Note: the PDK is modified. The flow below ran on ASAP7 with modified .lib files, in which the cells' delays, pin capacitances and power were randomly rescaled. The results are therefore not those of the original ASAP7. The other PDK files (.lef, .gds, wire RC) are unchanged.

`config.mk`:
```
export PLATFORM = asap7
export DESIGN_NAME = nonce_dispatcher
export DESIGN_NICKNAME = d
export VERILOG_FILES = /design/src/rtl/nonce_dispatcher.sv
export SDC_FILE = /design/constraint.sdc
export NUM_CORES = 1
export LEC_CHECK = 0
export CAP_MARGIN = 5
export CORE_ASPECT_RATIO = 0.8
export CORE_MARGIN = 2
export CORE_UTILIZATION = 40
export CORNER = WC
export CTS_CLUSTER_SIZE = 16
export DETAILED_ROUTE_END_ITERATION = 10
export DONT_BUFFER_PORTS = 1
export PLACE_DENSITY = 0.66
export RECOVER_POWER = 50
export SYNTH_ARGS = -nofsm -noshare
export SYNTH_HDL_FRONTEND = slang
export SYNTH_SLANG_ARGS = --single-unit
export WC_NLDM_LIB_FILES = /design/modified/asap7sc7p5t_AO_RVT_SS_nldm_211120.lib /design/modified/asap7sc7p5t_INVBUF_RVT_SS_nldm_220122.lib /design/modified/asap7sc7p5t_OA_RVT_SS_nldm_211120.lib /design/modified/asap7sc7p5t_SIMPLE_RVT_SS_nldm_211120.lib /design/modified/asap7sc7p5t_SEQ_RVT_SS_nldm_220123.lib
```
`constraint.sdc`:
```
# times in ps, capacitances in fF
create_clock -name clk -period 1170 [get_ports clk]
set_input_delay 234 -clock clk [delete_from_list [all_inputs] [get_ports clk]]
set_output_delay 234 -clock clk [all_outputs]
set_load 2 [all_outputs]
```
`src/rtl/nonce_dispatcher.sv`:
```
// Multi-lane nonce source: hands out base nonces over an inclusive range, one per batch.
// Optional resume/load feature enabled by defining NONCE_LOAD_EN.
module nonce_dispatcher #(
  parameter int                 NONCE_W   = 32,
  parameter int                 NUM_LANES = 3,
  parameter logic [NONCE_W-1:0] START_VAL = '0,
  parameter logic [NONCE_W-1:0] END_VAL   = {NONCE_W{1'b1}}
) (
  input  logic                 clk,
  input  logic                 n_rst,
  input  logic                 start,
  input  logic                 abort,
  input  logic                 found,
  input  logic                 out_ready,
  output logic                 out_valid,
  output logic [NONCE_W-1:0]   base_nonce,
  output logic [NUM_LANES-1:0] lane_mask,
  output logic                 busy,
  output logic                 exhausted,
  output logic                 hit,
  output logic [31:0]          batch_count,
`ifdef NONCE_LOAD_EN
  input  logic                 load_en,
  input  logic [NONCE_W-1:0]   load_val,
`endif
  output logic [1:0]           state_dbg
);

  typedef enum logic [1:0] {
    ST_IDLE = 2'd0,
    ST_RUN  = 2'd1,
    ST_DONE = 2'd2
  } state_t;

  // Range arithmetic is done one bit wider so an END_VAL of all ones never wraps.
  localparam logic [NONCE_W:0] END_EXT   = {1'b0, END_VAL};
  localparam logic [NONCE_W:0] START_EXT = {1'b0, START_VAL};
  localparam logic [NONCE_W:0] STEP      = (NONCE_W+1)'(NUM_LANES);

  state_t             state_q, state_d;
  logic [NONCE_W-1:0] base_q, base_d;
  logic               exh_q, exh_d;
  logic               hit_q, hit_d;
  logic [31:0]        cnt_q, cnt_d;
  logic [NONCE_W:0]   next_ext;
  logic [31:0]        cnt_inc;
  logic [NONCE_W-1:0] start_base;

`ifdef NONCE_LOAD_EN
  logic [NONCE_W-1:0] resume_q, resume_d;
  logic               load_in_range;

  // Offset compare: anything below START_VAL wraps to a huge value and fails.
  assign load_in_range = (({1'b0, load_val} - START_EXT) <= (END_EXT - START_EXT));
  assign start_base    = resume_q;
`else
  assign start_base    = START_VAL;
`endif

  assign next_ext = {1'b0, base_q} + STEP;
  assign cnt_inc  = (cnt_q == 32'hFFFF_FFFF) ? cnt_q : cnt_q + 32'd1;

  // Handshake: a batch moves on any cycle with out_valid & out_ready; while out_valid
  // is high and out_ready low, base_nonce and lane_mask are held (all are register-driven).
  always_comb begin
    state_d = state_q;
    base_d  = base_q;
    exh_d   = exh_q;
    hit_d   = hit_q;
    cnt_d   = cnt_q;
`ifdef NONCE_LOAD_EN
    resume_d = resume_q;
`endif
    case (state_q)
      ST_IDLE, ST_DONE: begin
        if (state_q == ST_DONE && abort) begin
          state_d = ST_IDLE;
        end else if (start) begin
          state_d = ST_RUN;
          base_d  = start_base;
          exh_d   = 1'b0;
          hit_d   = 1'b0;
          cnt_d   = 32'd0;
`ifdef NONCE_LOAD_EN
          resume_d = START_VAL;
`endif
        end
`ifdef NONCE_LOAD_EN
        else if (load_en) begin
          resume_d = load_in_range ? load_val : START_VAL;
        end
`endif
      end
      ST_RUN: begin
        if (abort) begin
          state_d = ST_IDLE;
        end else if (found) begin
          state_d = ST_DONE;
          hit_d   = 1'b1;
          if (out_ready) cnt_d = cnt_inc;
        end else if (out_ready) begin
          cnt_d = cnt_inc;
          if (next_ext > END_EXT) begin
            state_d = ST_DONE;
            exh_d   = 1'b1;
          end else begin
            base_d = next_ext[NONCE_W-1:0];
          end
        end
      end
      default: state_d = ST_IDLE;
    endcase
  end

  always_ff @(posedge clk) begin
    if (!n_rst) begin
      state_q <= ST_IDLE;
      base_q  <= START_VAL;
      exh_q   <= 1'b0;
      hit_q   <= 1'b0;
      cnt_q   <= 32'd0;
`ifdef NONCE_LOAD_EN
      resume_q <= START_VAL;
`endif
    end else begin
      state_q <= state_d;
      base_q  <= base_d;
      exh_q   <= exh_d;
      hit_q   <= hit_d;
      cnt_q   <= cnt_d;
`ifdef NONCE_LOAD_EN
      resume_q <= resume_d;
`endif
    end
  end

  // Lane i is live only while base+i still lies inside the range.
  for (genvar i = 0; i < NUM_LANES; i++) begin : g_lane
    localparam logic [NONCE_W:0] OFF = (NONCE_W+1)'(i);
    assign lane_mask[i] = (({1'b0, base_q} + OFF) <= END_EXT);
  end

  assign out_valid   = (state_q == ST_RUN);
  assign busy        = (state_q == ST_RUN);
  assign base_nonce  = base_q;
  assign exhausted   = exh_q;
  assign hit         = hit_q;
  assign batch_count = cnt_q;
  assign state_dbg   = state_q;

endmodule

```
`asap7_excerpts/config.mk`:
```
# From asap7/config.mk (excerpt)
# A value set with ?= is a default, which the design's own settings replace.
export DONT_USE_CELLS          = *x1p*_ASAP7* *xp*_ASAP7*
export DONT_USE_CELLS          += SDF* ICG*
export IO_PLACER_H             ?= M4
export IO_PLACER_V             ?= M5
export PLACE_DENSITY ?= 0.60
export MIN_ROUTING_LAYER       ?= M2
export MIN_CLK_ROUTING_LAYER   ?= M4
export MAX_ROUTING_LAYER       ?= M7
```
`asap7_excerpts/tech.lef`:
```
# From asap7/lef/asap7_tech_1x_201209.lef (excerpt)
LAYER M1
  TYPE ROUTING ;
  DIRECTION VERTICAL ;
  PITCH 0.036 ;
  WIDTH 0.018 ;
END M1
LAYER M2
  TYPE ROUTING ;
  DIRECTION HORIZONTAL ;
  WIDTH 0.018 ;
  PITCH 0.045 0.036 ;
END M2
LAYER M3
  TYPE ROUTING ;
  DIRECTION VERTICAL ;
  PITCH 0.036 ;
  WIDTH 0.018 ;
END M3
LAYER M4
  TYPE ROUTING ;
  DIRECTION HORIZONTAL ;
  PITCH 0.048 ;
  WIDTH 0.024 ;
END M4
LAYER M5
  TYPE ROUTING ;
  DIRECTION VERTICAL ;
  PITCH 0.048 ;
  WIDTH 0.024 ;
END M5
LAYER M6
  TYPE ROUTING ;
  DIRECTION HORIZONTAL ;
  PITCH 0.064 ;
  WIDTH 0.032 ;
END M6
LAYER M7
  TYPE ROUTING ;
  DIRECTION VERTICAL ;
  PITCH 0.064 ;
  WIDTH 0.032 ;
  TYPE ROUTING ;
  DIRECTION VERTICAL ;
END M7
# From asap7/lef/asap7sc7p5t_28_R_1x_220121a.lef (excerpt)
SITE asap7sc7p5t
  CLASS CORE ;
  SIZE 0.054 BY 0.270 ;
END asap7sc7p5t
```
`asap7_excerpts/setRC.tcl`:
```
# From asap7/setRC.tcl (excerpt)
# kohm/um and fF/um, for estimates until the routed wires are extracted.
set_layer_rc -layer M2 -resistance 4.62311E-02 -capacitance 1.84542E-01
set_layer_rc -layer M3 -resistance 3.63251E-02 -capacitance 1.53955E-01
set_layer_rc -layer M4 -resistance 2.03083E-02 -capacitance 1.89434E-01
set_layer_rc -layer M5 -resistance 1.93005E-02 -capacitance 1.71593E-01
set_layer_rc -layer M6 -resistance 1.18619E-02 -capacitance 1.76146E-01
set_layer_rc -layer M7 -resistance 1.25311E-02 -capacitance 1.47030E-01
set_wire_rc -signal -resistance 3.23151E-02 -capacitance 1.73323E-01
set_wire_rc -clock -resistance 5.13971E-02 -capacitance 1.44549E-01
```
`asap7_excerpts/modified/cells.lib`:
```
/* modified .lib (not the original values) */
/* An excerpt, not the whole library; the values are the modified ones that the flow read. It holds,
   for a selection of cell families, the type with the most total area after synthesis (run 1). It
   also covers part of the worst setup path after synthesis (run 1). Some of that path's arcs have
   their delay table, with only the index points near the path's slews and loads. Further tables are
   examples, with their first few index points only. All files have the units and conditions of the
   first. Everything else is left out. */
/* /design/modified/asap7sc7p5t_AO_RVT_SS_nldm_211120.lib (modified) */
library (asap7sc7p5t_AO_RVT_SS_nldm_211120) {
  delay_model : table_lookup;
  capacitive_load_unit (1,ff);
  leakage_power_unit : "1pW";
  time_unit : "1ps";
  voltage_unit : "1V";
  input_threshold_pct_fall : 50;
  input_threshold_pct_rise : 50;
  nom_voltage : 0.63;
  output_threshold_pct_fall : 50;
  output_threshold_pct_rise : 50;
  slew_lower_threshold_pct_fall : 10;
  slew_lower_threshold_pct_rise : 10;
  slew_upper_threshold_pct_fall : 90;
  slew_upper_threshold_pct_rise : 90;
  lu_table_template (delay_template_7x7_x1) {
    variable_1 : input_net_transition;
    variable_2 : total_output_net_capacitance;
  }
  cell (AO21x1_ASAP7_75t_R) {
    area : 0.08748;
    leakage_power () {
      value : 1611.53;
    }
    pin (Y) {
      direction : output;
      function : "(A1 * A2) + (B)";
      timing () {
        related_pin : "A1";
        timing_sense : positive_unate;
        timing_type : combinational;
        cell_rise (delay_template_7x7_x1) {
          index_1 ("5, 10, 20");
          index_2 ("0.72, 1.44, 2.88");
          values ( \
            "28.7006, 34.8079, 46.0599", \
            "30.1693, 36.2802, 47.5305", \
            "33.0099, 39.0809, 50.335" \
          );
        }
      }
    }
    pin (A1) {
      direction : input;
      capacitance : 0.44762;
      rise_capacitance : 0.44762;
      fall_capacitance : 0.441142;
    }
    pin (A2) {
      direction : input;
      capacitance : 0.459579;
      rise_capacitance : 0.459372;
      fall_capacitance : 0.459579;
    }
    pin (B) {
      direction : input;
      capacitance : 0.460353;
      rise_capacitance : 0.457047;
      fall_capacitance : 0.460353;
    }
  }
}
/* /design/modified/asap7sc7p5t_INVBUF_RVT_SS_nldm_220122.lib (modified) */
library (asap7sc7p5t_INVBUF_RVT_SS_nldm_211120) {
  lu_table_template (delay_template_7x7_x1) {
    variable_1 : input_net_transition;
    variable_2 : total_output_net_capacitance;
  }
  power_lut_template (power_template_7x7_x1) {
    variable_1 : input_transition_time;
    variable_2 : total_output_net_capacitance;
  }
  cell (BUFx2_ASAP7_75t_R) {
    area : 0.0729;
    leakage_power () {
      value : 1433.28;
    }
    pin (Y) {
      direction : output;
      function : "A";
    }
    pin (A) {
      direction : input;
      capacitance : 0.59767;
      rise_capacitance : 0.59767;
      fall_capacitance : 0.597522;
    }
  }
  cell (BUFx3_ASAP7_75t_R) {
    area : 0.08748;
    pin (Y) {
      direction : output;
      function : "A";
      timing () {
        related_pin : "A";
        timing_sense : positive_unate;
        timing_type : combinational;
        cell_fall (delay_template_7x7_x1) {
          index_1 ("20, 40, 80");
          index_2 ("5.76, 11.52");
          values ( \
            "65.7391, 82.5402", \
            "77.4122, 94.2065", \
            "96.1708, 113.34" \
          );
        }
      }
    }
    pin (A) {
      direction : input;
      capacitance : 0.693494;
      rise_capacitance : 0.693434;
      fall_capacitance : 0.693494;
    }
  }
  cell (INVx1_ASAP7_75t_R) {
    area : 0.04374;
    leakage_power () {
      value : 459.653;
    }
    pin (Y) {
      direction : output;
      function : "!A";
      internal_power () {
        related_pin : "A";
        rise_power (power_template_7x7_x1) {
          index_1 ("5, 10");
          index_2 ("0.72, 1.44");
          values ( \
            "0.112178, 0.113909", \
            "0.108971, 0.111439" \
          );
        }
      }
    }
    pin (A) {
      direction : input;
      capacitance : 0.497739;
      rise_capacitance : 0.497739;
      fall_capacitance : 0.497176;
    }
  }
  cell (INVx2_ASAP7_75t_R) {
    area : 0.05832;
    pin (Y) {
      direction : output;
      function : "!A";
      timing () {
        related_pin : "A";
        timing_sense : negative_unate;
        timing_type : combinational;
        cell_fall (delay_template_7x7_x1) {
          index_1 ("5, 10, 20");
          index_2 ("2.88, 5.76");
          values ( \
            "22.2426, 36.1571", \
            "25.8714, 39.8802", \
            "33.4238, 47.3843" \
          );
        }
      }
    }
    pin (A) {
      direction : input;
      capacitance : 0.95405;
      rise_capacitance : 0.95405;
      fall_capacitance : 0.952579;
    }
  }
}
/* /design/modified/asap7sc7p5t_OA_RVT_SS_nldm_211120.lib (modified) */
library (asap7sc7p5t_OA_RVT_SS_nldm_211120) {
  lu_table_template (delay_template_7x7_x1) {
    variable_1 : input_net_transition;
    variable_2 : total_output_net_capacitance;
  }
  cell (OA21x2_ASAP7_75t_R) {
    area : 0.10206;
    pin (Y) {
      direction : output;
      function : "(A1 * B) + (A2 * B)";
      timing () {
        related_pin : "A2";
        timing_sense : positive_unate;
        timing_type : combinational;
        cell_rise (delay_template_7x7_x1) {
          index_1 ("10, 20, 40");
          index_2 ("1.44, 2.88");
          values ( \
            "54.8025, 65.019", \
            "60.5869, 70.6996", \
            "71.71, 81.7789" \
          );
        }
      }
    }
    pin (A1) {
      direction : input;
      capacitance : 0.574566;
      rise_capacitance : 0.569331;
      fall_capacitance : 0.574566;
    }
    pin (A2) {
      direction : input;
      capacitance : 0.608075;
      rise_capacitance : 0.608075;
      fall_capacitance : 0.607202;
    }
    pin (B) {
      direction : input;
      capacitance : 0.595401;
      rise_capacitance : 0.595401;
      fall_capacitance : 0.588613;
    }
  }
  cell (OAI21x1_ASAP7_75t_R) {
    area : 0.11664;
    leakage_power () {
      value : 1030.97;
    }
    pin (Y) {
      direction : output;
      function : "(!A1 * !A2) + (!B)";
    }
    pin (A1) {
      direction : input;
      capacitance : 1.15163;
      rise_capacitance : 1.15163;
      fall_capacitance : 1.1407;
    }
    pin (A2) {
      direction : input;
      capacitance : 0.979291;
      rise_capacitance : 0.979291;
      fall_capacitance : 0.977199;
    }
    pin (B) {
      direction : input;
      capacitance : 1.30767;
      rise_capacitance : 1.30664;
      fall_capacitance : 1.30767;
    }
  }
}
/* /design/modified/asap7sc7p5t_SIMPLE_RVT_SS_nldm_211120.lib (modified) */
library (asap7sc7p5t_SIMPLE_RVT_SS_nldm_211120) {
  lu_table_template (delay_template_7x7_x1) {
    variable_1 : input_net_transition;
    variable_2 : total_output_net_capacitance;
  }
  power_lut_template (power_template_7x7_x1) {
    variable_1 : input_transition_time;
    variable_2 : total_output_net_capacitance;
  }
  cell (AND2x2_ASAP7_75t_R) {
    area : 0.08748;
    pin (Y) {
      direction : output;
      function : "(A * B)";
      timing () {
        related_pin : "B";
        timing_sense : positive_unate;
        timing_type : combinational;
        cell_rise (delay_template_7x7_x1) {
          index_1 ("40, 80, 160");
          index_2 ("1.44, 2.88");
          values ( \
            "77.1344, 88.2519", \
            "95.2861, 106.732", \
            "120.241, 132.15" \
          );
        }
      }
    }
    pin (A) {
      direction : input;
      capacitance : 0.52357;
      rise_capacitance : 0.52357;
      fall_capacitance : 0.51147;
    }
    pin (B) {
      direction : input;
      capacitance : 0.573754;
      rise_capacitance : 0.573169;
      fall_capacitance : 0.573754;
    }
  }
  cell (AND3x1_ASAP7_75t_R) {
    area : 0.08748;
    leakage_power () {
      value : 1070.54;
    }
    pin (Y) {
      direction : output;
      function : "(A * B * C)";
    }
    pin (A) {
      direction : input;
      capacitance : 0.641942;
      rise_capacitance : 0.640044;
      fall_capacitance : 0.641942;
    }
    pin (B) {
      direction : input;
      capacitance : 0.598026;
      rise_capacitance : 0.598026;
      fall_capacitance : 0.587321;
    }
    pin (C) {
      direction : input;
      capacitance : 0.597101;
      rise_capacitance : 0.597101;
      fall_capacitance : 0.584328;
    }
  }
  cell (NAND2x1_ASAP7_75t_R) {
    area : 0.08748;
    leakage_power () {
      value : 968.905;
    }
    pin (Y) {
      direction : output;
      function : "(!A) + (!B)";
    }
    pin (A) {
      direction : input;
      capacitance : 0.971144;
      rise_capacitance : 0.971144;
      fall_capacitance : 0.937041;
    }
    pin (B) {
      direction : input;
      capacitance : 0.970666;
      rise_capacitance : 0.97057;
      fall_capacitance : 0.970666;
    }
  }
  cell (NAND2x2_ASAP7_75t_R) {
    area : 0.1458;
    pin (Y) {
      direction : output;
      function : "(!A) + (!B)";
      timing () {
        related_pin : "A";
        timing_sense : negative_unate;
        timing_type : combinational;
        cell_rise (delay_template_7x7_x1) {
          index_1 ("40, 80");
          index_2 ("2.88, 5.76, 11.52");
          values ( \
            "44.4283, 57.5897, 83.0893", \
            "59.9434, 76.8984, 103.414" \
          );
        }
      }
    }
    pin (A) {
      direction : input;
      capacitance : 1.88078;
      rise_capacitance : 1.88078;
      fall_capacitance : 1.81685;
    }
    pin (B) {
      direction : input;
      capacitance : 2.0065;
      rise_capacitance : 2.0065;
      fall_capacitance : 2.00407;
    }
  }
  cell (NOR2x1_ASAP7_75t_R) {
    area : 0.08748;
    leakage_power () {
      value : 1447.21;
    }
    pin (Y) {
      direction : output;
      function : "(!A * !B)";
      timing () {
        related_pin : "A";
        timing_sense : negative_unate;
        timing_type : combinational;
        cell_rise (delay_template_7x7_x1) {
          index_1 ("5, 10, 20");
          index_2 ("0.72, 1.44");
          values ( \
            "21.3354, 28.45", \
            "23.8325, 30.9999", \
            "28.1554, 35.3764" \
          );
        }
      }
    }
    pin (A) {
      direction : input;
      capacitance : 1.08124;
      rise_capacitance : 1.05006;
      fall_capacitance : 1.08124;
    }
    pin (B) {
      direction : input;
      capacitance : 1.099;
      rise_capacitance : 1.099;
      fall_capacitance : 1.09702;
    }
  }
  cell (OR3x1_ASAP7_75t_R) {
    area : 0.08748;
    leakage_power () {
      value : 889.288;
    }
    pin (Y) {
      direction : output;
      function : "(A) + (B) + (C)";
      timing () {
        related_pin : "A";
        timing_sense : positive_unate;
        timing_type : combinational;
        cell_rise (delay_template_7x7_x1) {
          index_1 ("5, 10");
          index_2 ("0.72, 1.44");
          values ( \
            "20.2133, 25.3341", \
            "22.0458, 27.1917" \
          );
        }
      }
      internal_power () {
        related_pin : "C";
        rise_power (power_template_7x7_x1) {
          index_1 ("5, 10, 20");
          index_2 ("0.72, 1.44");
          values ( \
            "0.100797, 0.104413", \
            "0.0987827, 0.102399", \
            "0.0938418, 0.0968859" \
          );
        }
      }
    }
    pin (A) {
      direction : input;
      capacitance : 0.604097;
      rise_capacitance : 0.604097;
      fall_capacitance : 0.603283;
    }
    pin (B) {
      direction : input;
      capacitance : 0.561993;
      rise_capacitance : 0.55474;
      fall_capacitance : 0.561993;
    }
    pin (C) {
      direction : input;
      capacitance : 0.562566;
      rise_capacitance : 0.552739;
      fall_capacitance : 0.562566;
    }
  }
  cell (TIEHIx1_ASAP7_75t_R) {
    area : 0.04374;
    leakage_power () {
      value : 0.665827;
    }
    pin (H) {
      direction : output;
      function : "1";
    }
  }
  cell (XNOR2x2_ASAP7_75t_R) {
    area : 0.16038;
    leakage_power () {
      value : 2623.97;
    }
    pin (Y) {
      direction : output;
      function : "(A * B) + (!A * !B)";
      timing () {
        related_pin : "A";
        timing_sense : positive_unate;
        timing_type : combinational;
        when : "B";
        cell_rise (delay_template_7x7_x1) {
          index_1 ("5, 10");
          index_2 ("1.44, 2.88");
          values ( \
            "49.6279, 58.7867", \
            "51.6875, 60.8496" \
          );
        }
      }
    }
    pin (A) {
      direction : input;
      capacitance : 0.75784;
      rise_capacitance : 0.757157;
      fall_capacitance : 0.75784;
    }
    pin (B) {
      direction : input;
      capacitance : 0.721384;
      rise_capacitance : 0.721384;
      fall_capacitance : 0.649864;
    }
  }
}
/* /design/modified/asap7sc7p5t_SEQ_RVT_SS_nldm_220123.lib (modified) */
library (asap7sc7p5t_SEQ_RVT_SS_nldm_220123) {
  lu_table_template (delay_template_7x7) {
    variable_1 : input_net_transition;
    variable_2 : total_output_net_capacitance;
  }
  power_lut_template (passive_power_template_7x1) {
    variable_1 : input_transition_time;
  }
  cell (DFFHQNx1_ASAP7_75t_R) {
    area : 0.2916;
    leakage_power () {
      value : 2613.04;
    }
    pin (QN) {
      direction : output;
      function : "IQN";
      timing () {
        related_pin : "CLK";
        timing_sense : non_unate;
        timing_type : rising_edge;
        cell_rise (delay_template_7x7) {
          index_1 ("5, 10");
          index_2 ("0.72, 1.44, 2.88");
          values ( \
            "88.1837, 97.9644, 113.98", \
            "90.4966, 100.271, 116.294" \
          );
        }
      }
    }
    pin (CLK) {
      direction : input;
      capacitance : 0.504701;
      rise_capacitance : 0.504621;
      fall_capacitance : 0.504701;
      internal_power () {
        when : "(!D * !QN)";
        fall_power (passive_power_template_7x1) {
          index_1 ("5, 10, 20");
          values ( \
            "0.789778, 0.786098, 0.778929" \
          );
        }
      }
    }
    pin (D) {
      direction : input;
      capacitance : 0.59294;
      rise_capacitance : 0.59294;
      fall_capacitance : 0.586082;
    }
    ff (IQN,IQNN) {
      clocked_on : "CLK";
      next_state : "!D";
    }
  }
}
```
(results with the modified .lib)
Word-level counts from Yosys, hierarchy flattened
Cells that the tools add are included.
{ "totals": {"regBits": 68} }
{ "classes": {"muxes": 28, "reduce_logical": 9, "add_sub_neg": 4, "magnitude_cmp": 4, "n_eq_ne": 15} }
{ "ops": {"columns": ["cell", "n"], "rows": [
  ["$mux 32", 9],
  ["$pmux 32 s2", 2],
  ["$add 32x2->33 const B", 2],
  ["$le 33x32->1 const B", 2],
  ["$add 32x1->33 const B", 1],
  ["$gt 33x32->1 const B", 1],
  ["$add 32x1->32 const B", 1],
  ["$eq 32x32->1 const B", 1],
  ["$le 32x32->1 const B", 1],
  ["$ne 2x2->1 const B", 8],
  ["$reduce_and 7->1", 2],
  ["$mux 2", 6],
  ["$mux 1", 8],
  ["$reduce_and 6->1", 1],
  ["$reduce_and 5->1", 1],
  ["$ne 4x3->1 const B", 1],
  ["$ne 4x4->1 const B", 1],
  ["$pmux 1 s2", 2],
  ["$pmux 2 s2", 1],
  ["$ne 3x3->1 const B", 1],
  ["$reduce_and 3->1", 1],
  ["$eq 2x1->1 const B", 1],
  ["$eq 2x2->1 const B", 1],
  ["$logic_not 2->1", 1],
  ["other kinds (4)", 4]
]} }

Depth between registers and ports, before layout
Gate-level depths: netlist (run 1).
{ "depth": {"ltp_word": 7, "ltp_mapped": 9} }

Worst setup path before layout (run 1)
Ideal clock, no wire load.
{ "synth_path": {"kind": "input port to flip-flop", "from": "in abort", "to": "reg cnt_q[30], in the netlist batch_count[30]", "n_path_buf": 2, "setup_slack_ps": 338.2, "stages": 8, "t_arrival_ps": 793.4, "cell_sequence": "INVx2 OA211x2 BUFx3 OA22x2 NAND2x2 BUFx6f AND2x2 OA21x2"} }
{ "synth_via": {"elab_chain_len": 3} }
{ "synth_rtl": {"columns": ["item", "line_no", "source"], "rows": [
  ["from (decl)", "12", "input logic abort,"],
  ["$logic_and 1x1->1", "76", "if (state_q == ST_DONE && abort) begin"],
  ["$ne 2x2->1 (no source line)", null, null],
  ["$reduce_and 6->1 (no source line) (*)", null, null],
  ["to (signal assigned)", "130", "cnt_q <= cnt_d;"],
  ["to (decl)", "44", "logic [31:0] cnt_q, cnt_d;"]
]} }
Mark *: on every way between the ends. The rest lies on a longest branch, timed or not.
A chain may end at the register's enable or synchronous reset.

Final worst setup path (run 1)
{ "layout_path": {"from": "reg state_q[0], in the netlist state_dbg[0]", "to": "out busy"} }
{ "layout_via": {"elab_chain_len": 1} }
{ "layout_rtl": {"columns": ["item", "line_no", "source"], "rows": [
  ["from (decl)", "40", "state_t state_q, state_d;"],
  ["from (signal assigned)", "126", "state_q <= state_d;"],
  ["$eq 2x1->1", "144", "assign busy = (state_q == ST_RUN);"],
  ["to (decl)", "18", "output logic busy,"]
]} }
No other way between the ends.

Use of the excerpt's cells after synthesis (run 1)
{ "synth_cell_usage": {"columns": ["lib_cell", "n", "total_area_um2"], "rows": [
  ["DFFHQNx1", 68, 19.829],
  ["OR3x1", 38, 3.324],
  ["INVx1", 74, 3.237],
  ["OAI21x1", 24, 2.799],
  ["AND3x1", 26, 2.274],
  ["AND2x2", 19, 1.662],
  ["OA21x2", 16, 1.633],
  ["XNOR2x2", 10, 1.604],
  ["AO21x1", 16, 1.400],
  ["NAND2x1", 14, 1.225],
  ["BUFx2", 15, 1.094],
  ["NOR2x1", 9, 0.787],
  ["BUFx3", 7, 0.612],
  ["INVx2", 5, 0.292],
  ["NAND2x2", 1, 0.146],
  ["TIEHIx1", 1, 0.044],
  ["other types (17)", 117, 13.574],
  ["all cells", 460, 55.535]
]} }

Cell delays on the worst setup path before layout (run 1)
Ideal clock, no wire load.
{ "synth_launch": {"kind": "input port to flip-flop", "port_arrival_ps": 234.0} }
{ "synth_arcs": {"columns": ["lib_cell", "arc", "edges", "input_transition_ps", "fanout", "output_load_fF", "cell_delay_ps", "t_out_ps"], "rows": [
  ["INVx2", "A to Y", "rise to fall", 0.0, 7, 3.90, 23.5, 257.5],
  ["OA211x2", "A2 to Y", "fall to fall", 41.3, 1, 0.69, 97.6, 355.1],
  ["BUFx3", "A to Y", "fall to fall", 36.7, 8, 5.98, 76.1, 431.3],
  ["OA22x2", "B1 to Y", "fall to fall", 46.1, 3, 2.77, 96.5, 527.8],
  ["NAND2x2", "A to Y", "fall to rise", 46.2, 8, 5.21, 58.0, 585.7],
  ["BUFx6f", "A to Y", "rise to rise", 72.6, 10, 6.83, 76.3, 662.0],
  ["AND2x2", "B to Y", "rise to rise", 40.8, 1, 0.61, 71.1, 733.1],
  ["OA21x2", "A2 to Y", "rise to rise", 30.2, 1, 0.59, 60.3, 793.4]
]} }
{ "synth_path_end": {"t_arrival_ps": 793.4, "required_time_ps": 1131.6, "setup_slack_ps": 338.2} }

(results with the modified .lib)
==> results of run 1 <==
power by group through the flow:
stage          Combinational (mW)  Sequential [mW]  Clock (mW)
2_1_floorplan              0.0116            0.100           0
3_3_place_gp               0.0109            0.101           0
3_5_place_dp               0.0110            0.101           0
4_1_cts                    0.0110           0.0965      0.0544
5_1_grt                    0.0114           0.0966      0.0567
6_report                   0.0110           0.0965      0.0539
cells by family (layout without fill, tap and decap cells):
kind of cell    Yosys count  after routing  share of synthesized area, %
simple gates            182            182                          31.4
xor+xnor                 10             10                          2.89
flops                    68             68                          35.7
buf+inv                 105             96                          10.5
other cells               1              1                        0.0788
compound gates           94             94                          19.5
per-stage QoR:
stage / hold slack [ps] / worst slack [ps] / power [mW] / util, %
CTS: 52.2 / 194 / 0.162 / 42.7
floorplan: 108 / 338 / 0.112 / -
detailed placement: 117 / 250 / 0.112 / 41.5
global route: 40.6 / 164 / 0.165 / 42.7
global placement: 117 / 267 / 0.111 / 41.5
finish: 60.3 / 211 / 0.161 / 42.7
worst paths after layout:
path,start,slack [ps],to,cells past startpoint
max reg2reg,state_dbg[0],236,batch_count[24],7
min,n_rst,60,batch_count[11],1
min reg2reg,base_nonce[31],116,base_nonce[31],1
max,state_dbg[0],211,busy,3
Yosys cell counts, types with 7 or more instances:
master     n  area [sq um]
AND2x2    19          1.66
OA211x2   11          1.28
AO21x1    16          1.40
AOI22x1    7          1.02
DFFHQNx1  68          19.8
OR4x1     25          2.55
XNOR2x2   10          1.60
AO32x1     8         0.933
NAND2x1   14          1.22
BUFx2     15          1.09
OAI21x1   24          2.80
OA21x2    16          1.63
NOR2x1     9         0.787
AND3x1    26          2.27
OR5x1     11          1.28
INVx1     74          3.24
BUFx3      7         0.612
AND4x1     9         0.919
OR3x1     38          3.32
OR2x2     17          1.49
per-layer routing:
metal  up-vias  wire [microns]  global-route usage [%]
M7           -               0                       0
M1        1569               -                       -
M2        2177             522                    14.0
M5           0              68                    2.49
M6           0               0                       0
M4          65             163                    3.31
M3         288             525                    10.3
sequential cells by signal, indices dropped and copies added, names as in the netlist:
register     count
exhausted        1
base_nonce      32
state_dbg        2
hit              1
batch_count     32
worst reg2reg max path, stage by stage, from the launching register on:
cell      delay (ps)
DFFHQNx1         134
INVx1            120
BUFx2            127
AND3x1            82
OA22x2           104
NAND2x2          127
AND2x2           142
OA21x2            72
final cells by class:
type                            count  share of cell area, %
Sequential cell                    68                   34.6
Multi-Input combinational cell    286                   52.1
Clock inverter                      4                  0.458
Timing Repair Buffer                2                  0.255
Inverter                           79                   6.08
Clock buffer                       11                   2.52
Tap cell                           76                   3.87
Tie cell                            1                 0.0764
==> summary.txt, run 1 <==
Die
  – Die H: 14.5 microns
  – Row count: 38
  – Number of primary I/O pins: 79
  – Die width: 17.2 microns
  – Die ar.: 250 sq um
  – Initial cell density of the core: 41.4%
  – Core Region: 134 sq um

Power
  – Leakage power: 518 nW
  – Combinational Power Share: 6.8%
  – Internal power: 133 uW
  – Sw power: 27.7 uW
  – Clock share of power: 33.4%
  – PD cells: 2820 mW/mm^2
  – Seq pwr share: 59.8%
  – Max rail drop VDD: 0.000769 V
  – Net Sw Frac: 17.2%

Route
  – Drt wl/cell: 2.43 microns
  – # DRC: 0
  – Pre-antenna DRT Iters: 4
  – Final Routed Wirelength: 1280 microns
  – Via count: 4,099
  – Via density: 7.78
  – 1st-iter DRT viols: 153
  – Post-route ant nets: 0

Critical path
  – Cell family with most CP delay: buffers and inverters
  – Crit Path Max Fanout: 11
  – CP Class: flop to primary output
  – Critical path's largest stage delay: 169 ps
  – Number of buffers and inverters on the critical path: 2
  – Worst endpoint required time: 936 ps
  – Endpoint class of the critical path: primary output
  – Critical-path cell list: INVx1 > NAND2x1 > INVx2
  – CP arrival: 725 ps
  – Crit start category: flop
  – Slowest CP cell: INVx2

Timing
  – Setup TNS: 0 ps
  – Slew margin rel.: 21.3%
  – Least-Margin Pin Slew: 252 ps
  – Final Setup Violations: 0
  – Count of final hold-check violations: 0
  – Final period util: 81.9%
  – Slew Limit Fails: 0
  – Max Clock Freq: 1.04 GHz
  – Clock Skew: 11.9 ps
  – RSZ-0062 raised after global routing: no
  – Post-layout min period: 959 ps

Yosys
  – Post-Syn Area per Cell: 0.121 sq um
  – Post-synthesis sequential area ratio: 35.7%
  – Synth warn: 1
  – Unique masters post-synth: 33
  – Cells after synthesis: 460
  – Flops & latches, synth: 68
  – Syn_nets: 466
  – Netlist Area Pre-Place: 55.5 sq um
  – Top FF cell, synth: DFFHQNx1
  – FFs w/ async S/R, synth: 0%

Placement
  – Cells after DPL: 512
  – Post-DP HPWL: 966 microns
  – GPL Wtd Cong: 0.531
  – PortBufs: 0
  – Post-Place Cell Area: 55.6 sq um

Finish
  – Reg area: 19.8 sq um
  – Synth-to-layout area growth: 3.12%
  – Layout cell share with drive strength beyond 1: 21.5%
  – Commonest non-fill, non-tap cell in the layout: INVx1
  – Multi-input logic area: 29.8 sq um
  – Layout Nets: 453
  – Commonest non-fill, non-tap cells in the layout: 78 x INVx1, 68 x DFFHQNx1, 38 x OR3x1
  – Design area: 57.3 sq um
  – FILL cells: 677
  – Final Non-Filler Cells: 527
  – N_diodes: 0

Min path
  – HP Class: input pin to flop

Clock network
  – CTS tree: built
  – TritonCTS Buffers: 9
  – Maximum clock insertion buffer count: 2
  – Clock-pin slew on the worst setup and hold paths: 64 ps
  – CTS H-tree depth: 3
  – Clock sink count: 68
  – Clock latency on the worst-skew pair: 174 ps
  – Postcts setup bufs: 0
  – CTS Hold Bufs: 0
  – Root Buffer: BUFx4
  – Post-CTS resize count: 0

Global route
  – Vias in the first global route: 3,601
  – Tot GR Track Use: 6.11%
  – GRT Residual Overflow: 0
  – Largest net degree at the start of global routing: 33
  – First-pass GRT wire length: 1950 microns

Run
  – Max-Cap Viols: 0

Run status
  – Status: finished clean
Power figures use the tool's default switching activity.
==> inputs of run 2 (changes only) <==
--- a/config.mk
+++ b/config.mk
@@ -13,7 +13,7 @@
 export CTS_CLUSTER_SIZE = 16
 export DETAILED_ROUTE_END_ITERATION = 10
 export DONT_BUFFER_PORTS = 1
-export PLACE_DENSITY = 0.66
+export PLACE_DENSITY = 0.68
 export RECOVER_POWER = 50
 export SYNTH_ARGS = -nofsm -noshare
 export SYNTH_HDL_FRONTEND = slang
==> constraint.sdc (replaced) <==
# times in ps, capacitances in fF
create_clock -name clk -period 860 [get_ports clk]
set_input_delay 172 -clock clk [delete_from_list [all_inputs] [get_ports clk]]
set_output_delay 172 -clock clk [all_outputs]
set_load 2 [all_outputs]
(results with the modified .lib)
==> summary.txt, run 2 (synthesized netlist as in run 1, its figures left out) <==
Global route
  – Largest net degree at the start of global routing: 27
  – GRT Residual Overflow: 0
  – Tot GR Track Use: 6.34%
  – First-pass GRT wire length: 2010 microns
  – Vias in the first global route: 3,703

Timing
  – Final period util: 98.0%
  – Post-layout min period: 843 ps
  – Final Setup Violations: 0
  – Count of final hold-check violations: 0
  – Slew margin rel.: 21.3%
  – Max Clock Freq: 1.19 GHz
  – Setup TNS: 0 ps
  – Least-Margin Pin Slew: 252 ps
  – Clock Skew: 13.5 ps
  – Slew Limit Fails: 0
  – RSZ-0062 raised after global routing: no
  – Worst hold slack: 14.4 ps

Clock network
  – Root Buffer: BUFx4
  – Clock-pin slew on the worst setup and hold paths: 65 ps
  – CTS H-tree depth: 3
  – TritonCTS Buffers: 9
  – Clock latency on the worst-skew pair: 179 ps
  – Clock sink count: 68
  – CTS tree: built
  – Maximum clock insertion buffer count: 2

Die
  – Die ar.: 250 sq um
  – Core Region: 134 sq um
  – Die width: 17.2 microns
  – Die H: 14.5 microns
  – Row count: 38
  – Initial cell density of the core: 41.4%
  – Number of primary I/O pins: 79

Route
  – 1st-iter DRT viols: 91
  – Via count: 4,189
  – Via density: 7.67
  – Drt wl/cell: 2.43 microns
  – Post-route ant nets: 0
  – Pre-antenna DRT Iters: 3
  – Final Routed Wirelength: 1330 microns
  – # DRC: 0

Finish
  – Layout Nets: 471
  – Core Util, Final: 44.1%
  – Layout cell share with drive strength beyond 1: 25.5%
  – Synth-to-layout area growth: 6.54%
  – FILL cells: 691
  – N_diodes: 0
  – Multi-input logic area: 29.9 sq um
  – Reg area: 19.8 sq um
  – Commonest non-fill, non-tap cell in the layout: INVx1
  – Final Non-Filler Cells: 546
  – Commonest non-fill, non-tap cells in the layout: 76 x INVx1, 68 x DFFHQNx1, 38 x OR3x1

Min path
  – HP Class: input pin to flop

Run
  – Max-Cap Viols: 0

Critical path
  – Critical-path cell list: OR5x1 > OR4x1 > OR3x1 > NAND2x2 > AND2x2 > OA21x2
  – Critical path's largest stage delay: 163 ps
  – Worst endpoint required time: 1009 ps
  – Crit Path Max Fanout: 26
  – Cell family with most CP delay: simple AND/OR/NAND/NOR gates
  – Endpoint class of the critical path: flop
  – CP Class: flop to flop
  – CP arrival: 992 ps
  – Crit start category: flop
  – Slowest CP cell: NAND2x2
  – Number of buffers and inverters on the critical path: 0

Placement
  – GPL Wtd Cong: 0.545
  – Post-DP HPWL: 1010 microns
  – PortBufs: 0
  – Cells after DPL: 522

Power
  – Max rail drop VDD: 0.00105 V
  – PD cells: 3780 mW/mm^2
  – Leakage power: 545 nW
  – Final Power: 224 uW

Run status
  – Status: finished clean
run 2: cell count changes in the layout (fill, tap and decap cells not counted), sizes merged:
| cell | before | now |
|---|---|---|
| CKINVDC | 0 | 1 |
| INV | 83 | 84 |
| BUF | 13 | 30 |
run 2: layer usage:
layer	global-route usage [%]	vias up	wire length, microns
M1	-	1606	-
M2	14.4	2205	533
M3	11.0	317	568
M4	3.68	61	163
M5	2.08	0	60
M6	0	0	0
M7	0	-	0
run 2: path summary, 6_finish.rpt:
path / start / endpoint / slack [ps] / cells after the start
max: batch_count[2] / batch_count[24] / 17 / 6
min: n_rst / state_dbg[0] / 14 / 1
max reg2reg: batch_count[2] / batch_count[24] / 17 / 6
min reg2reg: base_nonce[31] / base_nonce[31] / 115 / 1
run 2: metrics by stage:
step / setup slack, ps / cell area, sq um
final: 17.1 / 59.2
after global routing: 0.898 / 59.2
after CTS: 1.40 / 58.7
after detailed placement: 27.8 / 56.4
after global placement: 42.3 / 56.4
after floorplan: 90.2 / 55.5
run 2: what timing repair did:
action                     4_1_cts  5_1_grt
resized for setup                4        3
setup endpoints to repair        2        4
setup buffers                    0        6
hold buffers                     1        0
hold endpoints to repair        15        0
cloned                           1        0
pin swaps                        0        1
run 2: cell type report:
type | instances | share of cell area, %
multi-input combinational | 286 | 50.6
tie | 1 | 0.0739
tap | 76 | 3.75
timing repair buffer | 19 | 2.51
timing repair inverter | 1 | 0.0986
clock inverter | 5 | 1.06
inverter | 79 | 5.99
sequential | 68 | 33.5
clock buffer | 11 | 2.44
run 2: power by group:
part,switching (mW),total (mW),internal (mW)
registers,0.000901,0.131,0.130
logic,0.00802,0.0163,0.00786
clock network,0.0312,0.0765,0.0452
total,0.0401,0.224,0.183
run 2: worst reg2reg max path: stages (launching register included):
cell      delay (ps)
DFFHQNx1         145
OR5x1            110
OR4x1             76
OR3x1            103
NAND2x2          165
AND2x2           145
OA21x2            72
==> inputs of run 3 (changes only) <==
--- a/config.mk
+++ b/config.mk
@@ -5,6 +5,7 @@
 export SDC_FILE = /design/constraint.sdc
 export NUM_CORES = 1
 export LEC_CHECK = 0
+export BUFFER_PORTS_ARGS = -buffer_cell BUFx2_ASAP7_75t_R
 export CAP_MARGIN = 5
 export CORE_ASPECT_RATIO = 0.8
 export CORE_MARGIN = 2
@@ -12,9 +13,8 @@
 export CORNER = WC
 export CTS_CLUSTER_SIZE = 16
 export DETAILED_ROUTE_END_ITERATION = 10
-export DONT_BUFFER_PORTS = 1
-export PLACE_DENSITY = 0.68
-export RECOVER_POWER = 50
+export PLACE_DENSITY = 0.73
+export RECOVER_POWER = 25
 export SYNTH_ARGS = -nofsm -noshare
 export SYNTH_HDL_FRONTEND = slang
 export SYNTH_SLANG_ARGS = --single-unit
(results with the modified .lib)
==> summary.txt, run 3 (synthesized netlist as in run 1, its figures left out) <==
Min path
  – Hold Path End: batch_count[31]
  – Worst Hold Depth: 2
  – Hold Startpoint: n_rst
  – HP Class: input pin to flop

Finish
  – FILL cells: 700
  – Layout cell share with drive strength beyond 1: 36.8%
  – Multi-input logic area: 29.9 sq um
  – Design area: 65.1 sq um
  – Commonest non-fill, non-tap cell in the layout: BUFx2
  – Final Non-Filler Cells: 639
  – Reg area: 19.8 sq um
  – Synth-to-layout area growth: 17.2%
  – Core Util, Final: 48.6%
  – N_diodes: 0
  – Layout Nets: 565
  – Commonest non-fill, non-tap cells in the layout: 111 x BUFx2, 80 x INVx1, 68 x DFFHQNx1

Run status
  – Status: finished clean

Die
  – Die H: 14.5 microns
  – Row count: 38
  – Core Region: 134 sq um
  – Number of primary I/O pins: 79
  – Die ar.: 250 sq um
  – Die width: 17.2 microns
  – Initial cell density of the core: 41.4%

Timing
  – Clock Skew: 12.7 ps
  – Max Clock Freq: 1.20 GHz
  – Count of final hold-check violations: 0
  – Final period util: 96.7%
  – Slew margin rel.: 22.2%
  – Final Setup Violations: 0
  – Least-Margin Pin Slew: 249 ps
  – Post-layout min period: 832 ps
  – Worst hold slack: 83.1 ps
  – Slew Limit Fails: 0
  – Setup TNS: 0 ps

Route
  – Drt wl/cell: 2.11 microns
  – # DRC: 0
  – Pre-antenna DRT Iters: 3
  – Via count: 4,606
  – Via density: 7.21
  – Post-route ant nets: 0
  – Final Routed Wirelength: 1350 microns
  – 1st-iter DRT viols: 107

Clock network
  – Clock sink count: 68
  – CTS tree: built
  – CTS Hold Bufs: 0
  – Root Buffer: BUFx4
  – CTS H-tree depth: 3
  – Maximum clock insertion buffer count: 2
  – TritonCTS Buffers: 9
  – Clock-pin slew on the worst setup and hold paths: 61 ps
  – Clock latency on the worst-skew pair: 175 ps

Critical path
  – R2r endpoint: batch_count[11]
  – R2R cell count: 6
  – Crit start category: flop
  – Endpoint class of the critical path: primary output
  – CP arrival: 660 ps
  – Crit Path Max Fanout: 5
  – CP Class: flop to primary output
  – Worst endpoint required time: 688 ps
  – Critical-path cell list: OR4x1 > OR4x1 > OR3x1 > OR3x1 > BUFx2
  – Critical path's largest stage delay: 142 ps
  – Slowest CP cell: DFFHQNx1
  – Reg2Reg Setup Slack: 29 ps
  – Crit Reg-Reg Startpoint: state_dbg[0]

Global route
  – Tot GR Track Use: 6.45%
  – First-pass GRT wire length: 2080 microns
  – Vias in the first global route: 4,116
  – Largest net degree at the start of global routing: 26
  – GRT Residual Overflow: 0

Placement
  – PortBufs: 77
  – Post-DP HPWL: 1010 microns
  – GPL Wtd Cong: 0.552
  – Post-Place Cell Area: 62.5 sq um
  – Cells after DPL: 605

Run
  – Max-Cap Viols: 0

Power
  – PD cells: 3160 mW/mm^2
  – Leakage power: 670 nW
  – Max rail drop VDD: 0.000939 V
## run 3: cell types whose count changed in the layout (fill, tap and decap cells not counted), moves of 2 or more
| cell | change |
|---|---|
| BUFx12f | -2 |
| BUFx2 | +95 |
| INVx1 | +4 |
| INVx2 | -4 |
| INVx3 | +2 |
| NAND2x1 | +2 |
## run 3: repair_timing
item	4_1_cts	5_1_grt
gates resized for setup	3	0
gates cloned	0	1
setup buffers	4	14
pin swaps	3	2
endpoints found under the setup margin	4	3
## run 3: per-stage QoR
| step | power (mW) | setup slack (ps) |
|---|---|---|
| floorplan | 0.152 | 90.2 |
| detailed placement | 0.156 | 13.4 |
| CTS | 0.207 | 4.20 |
| global route | 0.210 | -0.333 |
| global placement | 0.156 | 18.0 |
| finish | 0.206 | 28.4 |
## run 3: layer usage
| layer | vias to the layer above | routed length (microns) | global-route usage (%) | part of all wire [%] |
|---|---|---|---|---|
| M5 | 0 | 44 | 1.97 | 3.3 |
| M6 | 0 | 0 | 0 | 0 |
| M7 | - | 0 | 0 | 0 |
| M2 | 2421 | 529 | 15.0 | 39 |
| M4 | 58 | 165 | 3.20 | 12 |
| M1 | 1794 | - | - | - |
| M3 | 333 | 609 | 11.4 | 45 |
## run 3: final cells by class
| type | count | share of cell area, % |
|---|---|---|
| multi-input cells | 287 | 46.0 |
| well taps | 76 | 3.40 |
| inverters | 79 | 5.40 |
| clock buffers | 9 | 1.41 |
| repair buffers | 113 | 12.7 |
| tie cells | 1 | 0.0672 |
| clock inverters | 6 | 0.537 |
| flip-flops and latches | 68 | 30.5 |
## run 3: critical path, delay by kind of cell, from the launching register on
family / cells / cell delay [ps]
flops: 1 / 142
simple gates: 4 / 279
buf+inv: 1 / 61
## run 3: worst max-delay path by stage
stage,start,to,slack (ps),cells past startpoint
after CTS,base_nonce[23],lane_mask[1],4,5
after global placement,abort,batch_count[24],18,7
final,base_nonce[24],lane_mask[1],28,5
after floorplan,abort,batch_count[30],90,8
after global routing,base_nonce[23],lane_mask[1],-0.3,5
after detailed placement,abort,base_nonce[7],13,8
## run 3: where the power goes
| group | internal (mW) | switching (mW) |
|---|---|---|
| registers | 0.130 | 0.000838 |
| clock network | 0.0280 | 0.0276 |
| logic | 0.00998 | 0.00886 |
| total | 0.168 | 0.0373 |
